### config.mk
export PLATFORM = ihp-sg13g2
export DESIGN_NAME = reg_bank_wr_arbiter
export DESIGN_NICKNAME = d
export VERILOG_FILES = /design/src/rtl/reg_bank_wr_arbiter_pkg.sv /design/src/rtl/reg_bank_wr_arbiter_entry.sv /design/src/rtl/reg_bank_wr_arbiter.sv
export SDC_FILE = /design/constraint.sdc
export NUM_CORES = 1
export LEC_CHECK = 0
export BUFFER_PORTS_ARGS = -buffer_cell sg13g2_buf_2
export CAP_MARGIN = 30
export CORE_MARGIN = 17
export CORE_UTILIZATION = 25
export CTS_CLUSTER_DIAMETER = 150
export DETAILED_ROUTE_END_ITERATION = 6
export HOLD_SLACK_MARGIN = 0.05
export MAX_ROUTING_LAYER = Metal4
export PLACE_DENSITY = 0.5
export SYNTH_ARGS = -nofsm -noshare
export SYNTH_HDL_FRONTEND = slang
export SYNTH_SLANG_ARGS = --single-unit
### constraint.sdc
create_clock -name clk -period 1.8 [get_ports clk]
set_clock_uncertainty 0.05 [all_clocks]
set_input_delay 0.18 -clock clk [delete_from_list [all_inputs] [get_ports clk]]
set_output_delay 0.18 -clock clk [all_outputs]
set_load 0.005 [all_outputs]
### src/rtl/reg_bank_wr_arbiter_pkg.sv
// reg_bank_wr_arbiter_pkg: shared sizes and encodings for the arbitrated register bank
package reg_bank_wr_arbiter_pkg;
    localparam int DEF_DW   = 32;
    localparam int DEF_NREG = 8;
    localparam int DEF_AW   = 3;
    typedef enum logic {S_IDLE = 1'b0, S_CLEAR = 1'b1} state_t;
    typedef enum logic {RR_A = 1'b0, RR_B = 1'b1} rr_t;
endpackage

### src/rtl/reg_bank_wr_arbiter_entry.sv
// reg_entry_we: one storage word with write enable and synchronous reset
module reg_entry_we #(
    parameter int DW = 32
) (
    input  logic          clk,
    input  logic          reset,
    input  logic          we,
    input  logic [DW-1:0] d,
    output logic [DW-1:0] q
);
    always_ff @(posedge clk)
        if (reset) q <= '0;
        else if (we) q <= d;
endmodule

### src/rtl/reg_bank_wr_arbiter.sv
// reg_bank_wr_arbiter: 8x32 register bank, round-robin shared write port, clear sweep
module reg_bank_wr_arbiter
    import reg_bank_wr_arbiter_pkg::*;
#(
    parameter int DW   = DEF_DW,
    parameter int NREG = DEF_NREG,
    parameter int AW   = DEF_AW
) (
    input  logic          clk,
    input  logic          reset,
    input  logic          req_a,
    input  logic [AW-1:0] addr_a,
    input  logic [DW-1:0] data_a,
    output logic          ack_a,
    input  logic          req_b,
    input  logic [AW-1:0] addr_b,
    input  logic [DW-1:0] data_b,
    output logic          ack_b,
    input  logic          clr_start,
    output logic          busy,
    input  logic [AW-1:0] rd_addr,
    output logic [DW-1:0] rd_data
);
    state_t        state;
    rr_t           rr;
    logic [AW-1:0] cnt;
    logic [DW-1:0] q [NREG];
    logic          clearing, va, vb, gnt_a, gnt_b;
    logic [DW-1:0] wdata;

    // a requester whose ack is high this cycle is already served; mask it
    always_comb begin
        clearing = state == S_CLEAR;
        va       = req_a & ~ack_a;
        vb       = req_b & ~ack_b;
        gnt_a    = ~clearing & ~clr_start & va & (~vb | rr == RR_A);
        gnt_b    = ~clearing & ~clr_start & vb & (~va | rr == RR_B);
        wdata    = clearing ? '0 : gnt_a ? data_a : data_b;
    end

    always_ff @(posedge clk) begin
        if (reset) begin
            state <= S_IDLE;
            cnt   <= '0;
            rr    <= RR_A;
            ack_a <= 1'b0;
            ack_b <= 1'b0;
        end else begin
            ack_a <= gnt_a;
            ack_b <= gnt_b;
            if (gnt_a | gnt_b) rr <= gnt_a ? RR_B : RR_A;
            if (clearing) begin
                cnt <= cnt + 1'b1;
                if (cnt == AW'(NREG - 1)) state <= S_IDLE;
            end else if (clr_start) begin
                state <= S_CLEAR;
                cnt   <= '0;
            end
        end
    end

    assign busy = clearing;

    for (genvar i = 0; i < NREG; i++) begin : g_ent
        logic we;
        assign we = clearing ? cnt == AW'(i)
                             : (gnt_a && addr_a == AW'(i)) || (gnt_b && addr_b == AW'(i));
        reg_entry_we #(.DW(DW)) u_ent (
            .clk   (clk),
            .reset (reset),
            .we    (we),
            .d     (wdata),
            .q     (q[i])
        );
    end

    assign rd_data = q[rd_addr];
endmodule

==> results of run 1 <==
==> metrics by stage <==
stage	hold WS, ps	total power [mW]	cells
after CTS	83.1	15.1	1600
after global placement	265	9.19	1550
after floorplan	241	8.94	1387
final	136	15.0	1600
after detailed placement	262	9.19	1550
after global routing	101	15.4	1600
==> placed cells by master (no fill, tap or decap), types with 3 or more instances in the layout <==
cell,count
sg13g2_a21oi_1,10
sg13g2_a21oi_2,27
sg13g2_a221oi_1,8
sg13g2_and2_1,4
sg13g2_buf_1,78
sg13g2_buf_16,49
sg13g2_buf_2,141
sg13g2_buf_4,25
sg13g2_buf_8,16
sg13g2_dfrbpq_1,263
sg13g2_inv_1,4
sg13g2_mux2_1,288
sg13g2_mux4_1,64
sg13g2_nand2_1,67
sg13g2_nand3b_1,3
sg13g2_nor2_1,11
sg13g2_nor2b_1,264
sg13g2_nor3_1,3
sg13g2_tiehi,263
==> power groups by stage <==
stage | sequential [mW] | clock (mW) | combinational (mW)
after CTS | 8.11 | 5.96 | 1.02
after global placement | 8.18 | 0 | 1.02
after detailed placement | 8.18 | 0 | 1.02
after floorplan | 8.16 | 0 | 0.774
after global routing | 8.12 | 6.17 | 1.10
final | 8.11 | 5.87 | 1.00
==> cell type report <==
| class | instances | area (sq um) | share of cell area [%] |
|---|---|---|---|
| multi-input combinational | 761 | 11500 | 36.9 |
| sequential | 263 | 12900 | 41.5 |
| tie | 263 | 1910 | 6.14 |
| clock inverter | 1 | 5.44 | 0.0175 |
| clock buffer | 49 | 2220 | 7.15 |
| timing repair buffer | 260 | 2590 | 8.32 |
| inverter | 3 | 16.3 | 0.0525 |
==> state kept, by name, summed over array words and instances, names as in the netlist <==
signal,cells
busy,1
ack_b,1
ack_a,1
rr,1
g_ent.u_ent.q,256
cnt,3
==> logic make-up after synthesis <==
| family | after synthesis | share of synthesized area, % |
|---|---|---|
| flops | 263 | 49.3 |
| simple gates | 362 | 12.1 |
| compound gates | 47 | 2.36 |
| mux | 352 | 29.3 |
| other cells | 1 | 0.0277 |
| buf+inv | 100 | 6.91 |
==> worst max-delay path: stages, from the launching register on <==
cell and delay, ps:
sg13g2_dfrbpq_1 180, sg13g2_nor2b_1 140, sg13g2_nor2b_1 250, sg13g2_nor3_2 90
sg13g2_a221oi_1 230, sg13g2_buf_2 220, sg13g2_buf_1 180, sg13g2_mux2_1 190
==> routing by layer <==
metal	GRT usage [%]	up-vias	share of wire, %
Metal1	-	4878	-
Metal3	10.5	35	54
Metal2	10.5	4090	45
Metal4	0	0	0.29
Metal5	-	-	0
==> worst min path at each step <==
stage               from  to  slack, ps  cells past startpoint
2_1_floorplan         rr  rr        240                      2
3_3_place_gp          rr  rr        260                      2
3_5_place_dp          rr  rr        260                      2
4_1_cts        clr_start  rr         80                      4
5_1_grt        clr_start  rr        100                      4
6_report       clr_start  rr        140                      4
==> repair_timing <==
| item | 4_1_cts | 5_1_grt |
|---|---|---|
| resized for setup | 0 | 1 |
| hold buffers | 0 | 0 |
| setup buffers | 0 | 0 |
| endpoints found under the setup margin | 0 | 3 |
==> cell usage after synthesis, drive strengths merged, types with 3 or more instances <==
| cell | n |
|---|---|
| and2 | 4 |
| a221oi | 8 |
| inv | 3 |
| nor2b | 264 |
| nor2 | 13 |
| mux4 | 64 |
| nor3 | 5 |
| dfrbpq | 263 |
| buf | 97 |
| nand3b | 3 |
| mux2 | 288 |
| nand2 | 67 |
| a21oi | 37 |
==> impl_results.md, run 1 <==
* Core region area at 0.104 sq mm
* Metal3 Wirelength at 28200 um
* Via Count at 9003
* Slack of the worst reg-to-reg path at about 140 ps
* Number of rows created at floorplan at 85
* Source of the critical timing path: ack_a
* Routed WL at 51800 um
* Ant diodes at 0
* Routed length on Metal2 at 23500 um
* Final setup violation count at 0
* Arrival time at the worst endpoint at 1760 ps
* Peak Freq at ~600 MHz
* Post-synthesis sequential element count at 263
* Placed instance area at around 0.029 sq mm
* Area of the die at around 0.13 sq mm
* Share of the core filled with cells in the final layout at 29.9%
* Drt wl/cell at between 30 and 40 um
* Flop pwr share at a little over half
* Critical path capture point: g_ent[1].u_ent.q[18]
* Shortest clock period the worst path allows after layout at between 1500 and 2000 ps
* Switching share of power at 16.2%
* Final worst-path cycle share at 92.3%
* Clock insertion delay at the later pin of the skew report at about 270 ps
* Count of final max-slew check failures at 0
* Portion of the post-synthesis area used by sequential elements at 49.3%
* Worst vdd rail ir drop at 6.88 mV
* Top-area cell type share of the netlist area at 49.3%
* Vias per cell at 5.63
* Initial DRC count at 304
* Pin count of the biggest net entering global routing at 9
* Synth Flop Type: sg13g2_dfrbpq_1
* Filler cell count at about 6700
* RSZ-0062 raised after global routing: false
* Global-route wire length before repair at 77000 um
* Gpl congestion at 0.631
* H-tree Lvls at 3
* I/O Pins at 113
* Maximum fanout encountered on the critical timing path at 7
* Combinational share of power at 6.7%
* Clock transition at the registers of the reported paths at approximately 20 ps
* Well-tap cell count at 0
* DR WL Metal4 at 151 um
* Post-route design area at 0.0311 sq mm
* Headroom to the max-slew limit at a little under nine tenths
* Final worst slack at 139 ps
* Max-capacitance violation count at 0
* Leakage at about 4700 nW
* CTS root buf: sg13g2_buf_16
* Synthesized area divided by synthesized cell count at 23.2 sq um
* Actual slew at the worst max-slew pin at roughly 350 ps
* Post-synthesis cell type count at 26
* Worst reg2reg path startpoint: ack_a
* Initial Util at 25.2%
* Tightest Hold Check Type: in2reg
* Count of antenna-violating nets left after detailed routing at 0
* Width of the chip at 357 um
* Cell type with the highest aggregate area in the netlist: sg13g2_dfrbpq_1
* Largest buffer count on any clock path at 3
* HPWL after detailed placement at between 30000 and 40000 um
* Post-route DRC violation count at 0
* Clock tree from TritonCTS: built
* Data required, critical path at 1900 ps
* Fraction of layout cells with a size suffix above 1 at 16.4%
* Vias in the first global route at 10200
* Grt total ovfl at 0
* Worst R2R Path Depth at 7
* Pre-CTS WS at 49.1 ps
* Power density over the cells at 482 mW/mm^2
* Port bufs at 112
* Leading post-synthesis cells by cell area: sg13g2_dfrbpq_1, sg13g2_mux2_1, sg13g2_mux4_1, sg13g2_nor2b_1, sg13g2_buf_16
* Number of standard cells after synthesis at 1125
* Die Height at 357 um
* Sum Neg Setup Slack at 0 ps
* Clock share of power at between 30 and 40%
* Pins over their fanout limit at 0
* First-pass iteration count of the detailed router at 4
* Initial antenna violation count at 0
* Number of clock sinks seen by CTS at between 200 and 300
* Internal Dissipation at 12.6 mW
* R2r endpoint: g_ent[1].u_ent.q[18]
* Global router's overall resource usage at 7.29%
* Post-Syn Area at 0.0262 sq mm
* Status: finished clean
* Area Overhead vs Synth at 18.8%
* Post-layout net count at between 1500 and 2000
* Switching power of the nets at 2.43 mW
* Crit Path Category: reg2reg
* Final hold violation count at 0
* Kind of end point of the critical path: register
* Sort of element at the start of the critical path: register
* Cts bufs inserted at 42
* Number of warnings printed during yosys synthesis at 1
(Power assumes the default switching activity.)
==> run 2, diff against run 1 <==
--- a/config.mk
+++ b/config.mk
@@ -8,12 +8,13 @@
 export BUFFER_PORTS_ARGS = -buffer_cell sg13g2_buf_2
 export CAP_MARGIN = 30
 export CORE_MARGIN = 17
-export CORE_UTILIZATION = 25
+export CORE_UTILIZATION = 40
 export CTS_CLUSTER_DIAMETER = 150
 export DETAILED_ROUTE_END_ITERATION = 6
 export HOLD_SLACK_MARGIN = 0.05
 export MAX_ROUTING_LAYER = Metal4
-export PLACE_DENSITY = 0.5
+export PLACE_DENSITY = 0.68
 export SYNTH_ARGS = -nofsm -noshare
 export SYNTH_HDL_FRONTEND = slang
+export SYNTH_HIERARCHICAL = 1
 export SYNTH_SLANG_ARGS = --single-unit
==> impl_results.md, run 2 <==
* Status: finished clean
* Initial DRC count at 409 (+35%)
* Power density over the cells at 455 mW/mm^2 (-5.6%)
* Global-route wire length before repair at 80700 um (+4.9%)
* Count of final max-slew check failures at 0 (unchanged)
* Max-capacitance violation count at 0 (unchanged)
* Grt peak-use layer: Metal2
* Registers with the highest flip-flop counts: g_ent.u_ent/q (256), cnt (3)
* Worst path buffer plus inverter count at 5 (+3)
* Area of the die at 0.0886 sq mm (-31%)
* Chain of cells forming the critical path: buf_2 -> dlygate4sd3_1 -> nor4_2 -> nand3b_1 -> o21ai_1 -> buf_8 -> buf_2 -> buf_2 -> nand2b_1 -> a21oi_2
* Headroom to the max-slew limit at 84.9% (-1.2 points)
* Well-tap cell count at 0 (unchanged)
* Post-synthesis cell type count at 30 (+15%)
* Cts bufs inserted at 42 (unchanged)
* Portion of the post-synthesis area used by sequential elements at 46.3% (-2.9 points)
* Post-layout net count at 2009 (+20%)
* Maximum fanout encountered on the critical timing path at 8 (+1)
* Count of antenna-violating nets left after detailed routing at 0 (unchanged)
* Via Count at 11000 (+22%)
* Top-area cell type share of the netlist area at 46.3% (-2.9 points)
* Global-route Metal4 utilization at 0.0722% (+0.072 points)
* Drt wl/cell at 27.0 um (-17%)
* Slack of the worst reg-to-reg path at 110 ps (-30 ps)
* Hold Path Origin: req_b
* R2r endpoint: g_ent[0].u_ent/q[24]
* Number of warnings printed during yosys synthesis at 11 (+10)
* CP delay by family, top: buffers and inverters
* Vias per cell at 5.66 (+0.60%)
* Complex-gate fraction of the synthesized area at 14.6% (+12 points)
* RSZ-0062 raised after global routing: true
* Width of the chip at 298 um (-17%)
* Vias in the first global route at 11800 (+16%)
* Pins over their fanout limit at 0 (unchanged)
* Data required, critical path at 1920 ps (+20 ps)
* Source of the critical timing path: clr_start
* Clock tree from TritonCTS: built
* Pin count of the biggest net entering global routing at 9 (unchanged)
* Metal3 capacity usage during global routing at 12.3% (+1.8 points)
* Initial Util at 40.5% (+15 points)
* Global routing usage on Metal2 at 18.6% (+8.1 points)
* Clock insertion delay at the later pin of the skew report at 300 ps (+30 ps)
* Sum Neg Setup Slack at 0 ps (unchanged)
* Leading post-synthesis cells by cell area: sg13g2_dfrbpq_1, sg13g2_a21oi_2, sg13g2_mux4_1, sg13g2_nand2b_1, sg13g2_nand2_1
* Routed WL at 52200 um (+0.80%)
* Filler cell count at 3951 (-41%)
* Most frequently used cell type in the post-synthesis netlist: sg13g2_nand2_1
* Final hold violation count at 0 (unchanged)
* Ant diodes at 0 (unchanged)
* Die Height at 298 um (-17%)
* Crit Path Category: in2reg
* Initial antenna violation count at 0 (unchanged)
* Tightest Hold Check Type: in2reg
* Leading post-synthesis cells by instance count: sg13g2_nand2_1, sg13g2_dfrbpq_1, sg13g2_nand2b_1
* Leakage at 2470 nW (-48%)
* Peak Freq at 573 MHz (-4.7%)
* Fraction of layout cells with a size suffix above 1 at 24.8% (+8.5 points)
* Multiplexer fraction of the synthesized cell area at 10.9% (-18 points)
* Number of standard cells after synthesis at 1418 (+26%)
* Worst vdd rail ir drop at 21.2 mV (+210%)
* Post-synthesis sequential element count at 263 (unchanged)
* CTS root buf: sg13g2_buf_8
* Final Power at 14.6 mW (-2.7%)
* Grt total ovfl at 0 (unchanged)
* Largest buffer count on any clock path at 3 (unchanged)
* H-tree Lvls at 3 (unchanged)
* Number of rows created at floorplan at 69 (-19%)
* Combinational family with the most area after synthesis: simple AND/OR/NAND/NOR gates
* Final setup violation count at 0 (unchanged)
* Hold path cells at 5 (+1)
* Sort of element at the start of the critical path: input port
* Post-route DRC violation count at 0 (unchanged)
* Global router's overall resource usage at 10.5% (+3.2 points)
* Most common library cell in the layout ignoring fill and taps: sg13g2_nand2_1
* Most used cell along the critical path: sg13g2_buf_2
* First-pass iteration count of the detailed router at 4 (unchanged)
* I/O Pins at 113 (unchanged)
* Gpl congestion at 0.600 (-5.0%)
* Delay of the slowest cell on the worst path at 380 ps (+130 ps)
* Kind of end point of the critical path: register
* Actual slew at the worst max-slew pin at 379 ps (+29.9 ps)
* Worst reg2reg path startpoint: busy
* Port bufs at 112 (unchanged)
* Post-Syn Area at 0.0278 sq mm (+6.3%)
* Core region area at 0.0686 sq mm (-34%)
* Critical Path Slowest Stage Cell: sg13g2_dlygate4sd3_1
* Area share of xor/xnor cells in the synthesized design at 0% (unchanged)
* Number of flip-flops under the largest register name at 256 (unchanged)
* Clock transition at the registers of the reported paths at 30 ps (about the same)
* Shortest clock period the worst path allows after layout at 1740 ps (+82.8 ps)
* Endpoint, Worst Hold: ack_b
* Arrival time at the worst endpoint at 1870 ps (+110 ps)
* Worst R2R Path Depth at 8 (+1)
* Number of clock sinks seen by CTS at 263 (unchanged)
* Cell type with the highest aggregate area in the netlist: sg13g2_dfrbpq_1
* Simple-gate share of the synthesized area at 18.1% (+5.9 points)
* Area Overhead vs Synth at 15.2%
* Synth Flop Type: sg13g2_dfrbpq_1
* Synthesized area divided by synthesized cell count at 19.6 sq um (-16%)
* Final worst-path cycle share at 96.9% (+4.6 points)
* Most used cells in the layout excluding fill and tap cells: sg13g2_nand2_1, sg13g2_dfrbpq_1, sg13g2_tiehi
* Largest reg by FF count: g_ent.u_ent/q
* HPWL after detailed placement at 39800 um (+2.2%)
run 2: cell types whose count changed after synthesis, sizes merged, moves of 22 or more:
cell    delta
nor2b    -255
a21oi    +260
nand2b   +259
nand2    +258
buf       +22
mux2     -256
run 2: per-layer routing:
layer	up-vias	share of wire (%)	wire length, um
Metal1	5815	-	-
Metal2	5039	55	28800
Metal3	111	44	22900
Metal4	0	1.1	552
Metal5	-	0	0
run 2: kinds of logic after synthesis:
logic type | count (synthesis)
buffers and inverters | 122
muxes | 96
AOI/OAI and AO/OA | 311
other | 9
and+or+nand+nor | 617
DFF | 263
run 2: tightest hold or removal path: stages:
cell            delay [ps]
sg13g2_buf_2            80
sg13g2_inv_4            30
sg13g2_nor4_2           50
sg13g2_nand2_1          40
sg13g2_nor2_1           30
run 2: what timing repair did:
item                                    4_1_cts  5_1_grt
endpoints found under the setup margin        2      201
setup buffers                                 0        5
gates resized for setup                       1       18
hold buffers                                  2        0
pin swaps                                     0        3
cloned                                        0        0
endpoints found under the hold margin         5        0
run 2: power by group:
| part | switching (mW) | total, mW | internal [mW] |
|---|---|---|---|
| clock | 1.80 | 5.38 | 3.58 |
| sequential | 0.0411 | 8.11 | 8.07 |
| combinational | 0.593 | 1.09 | 0.497 |
| total | 2.43 | 14.6 | 12.1 |
run 2: how the worst max path moves through the flow:
stage | slack (ps) | end | depth (start not counted)
6_report | 60 | g_ent[0].u_ent/q[24] | 10
2_1_floorplan | 500 | g_ent[1].u_ent/q[10] | 7
4_1_cts | 10 | g_ent[1].u_ent/q[27] | 10
5_1_grt | -1 | g_ent[6].u_ent/q[17] | 9
3_5_place_dp | -30 | g_ent[5].u_ent/q[26] | 10
3_3_place_gp | 20 | g_ent[1].u_ent/q[27] | 10
run 2: layout make-up:
type / count / area [sq um] / area share [%]
Clock buffer: 49 / 2030 / 6.33
Timing Repair Buffer: 334 / 3050 / 9.51
Clock inverter: 1 / 5.44 / 0.0170
Tie cell: 263 / 1910 / 5.96
Multi-Input combinational cell: 1024 / 12100 / 37.9
Inverter: 3 / 21.8 / 0.0680
Sequential cell: 263 / 12900 / 40.2
run 2: per-stage QoR:
step	setup slack (ps)	area (sq um)	std cells	hold WS, ps	util (%)
3_3_place_gp	17.2	29900	1880	241	43.5
5_1_grt	-1.06	32000	1937	81.2	46.7
2_1_floorplan	496	29700	1672	228	-
4_1_cts	14.5	31900	1932	58.4	46.5
6_report	56.0	32000	1937	84.5	46.7
3_5_place_dp	-33.2	29900	1880	244	43.5
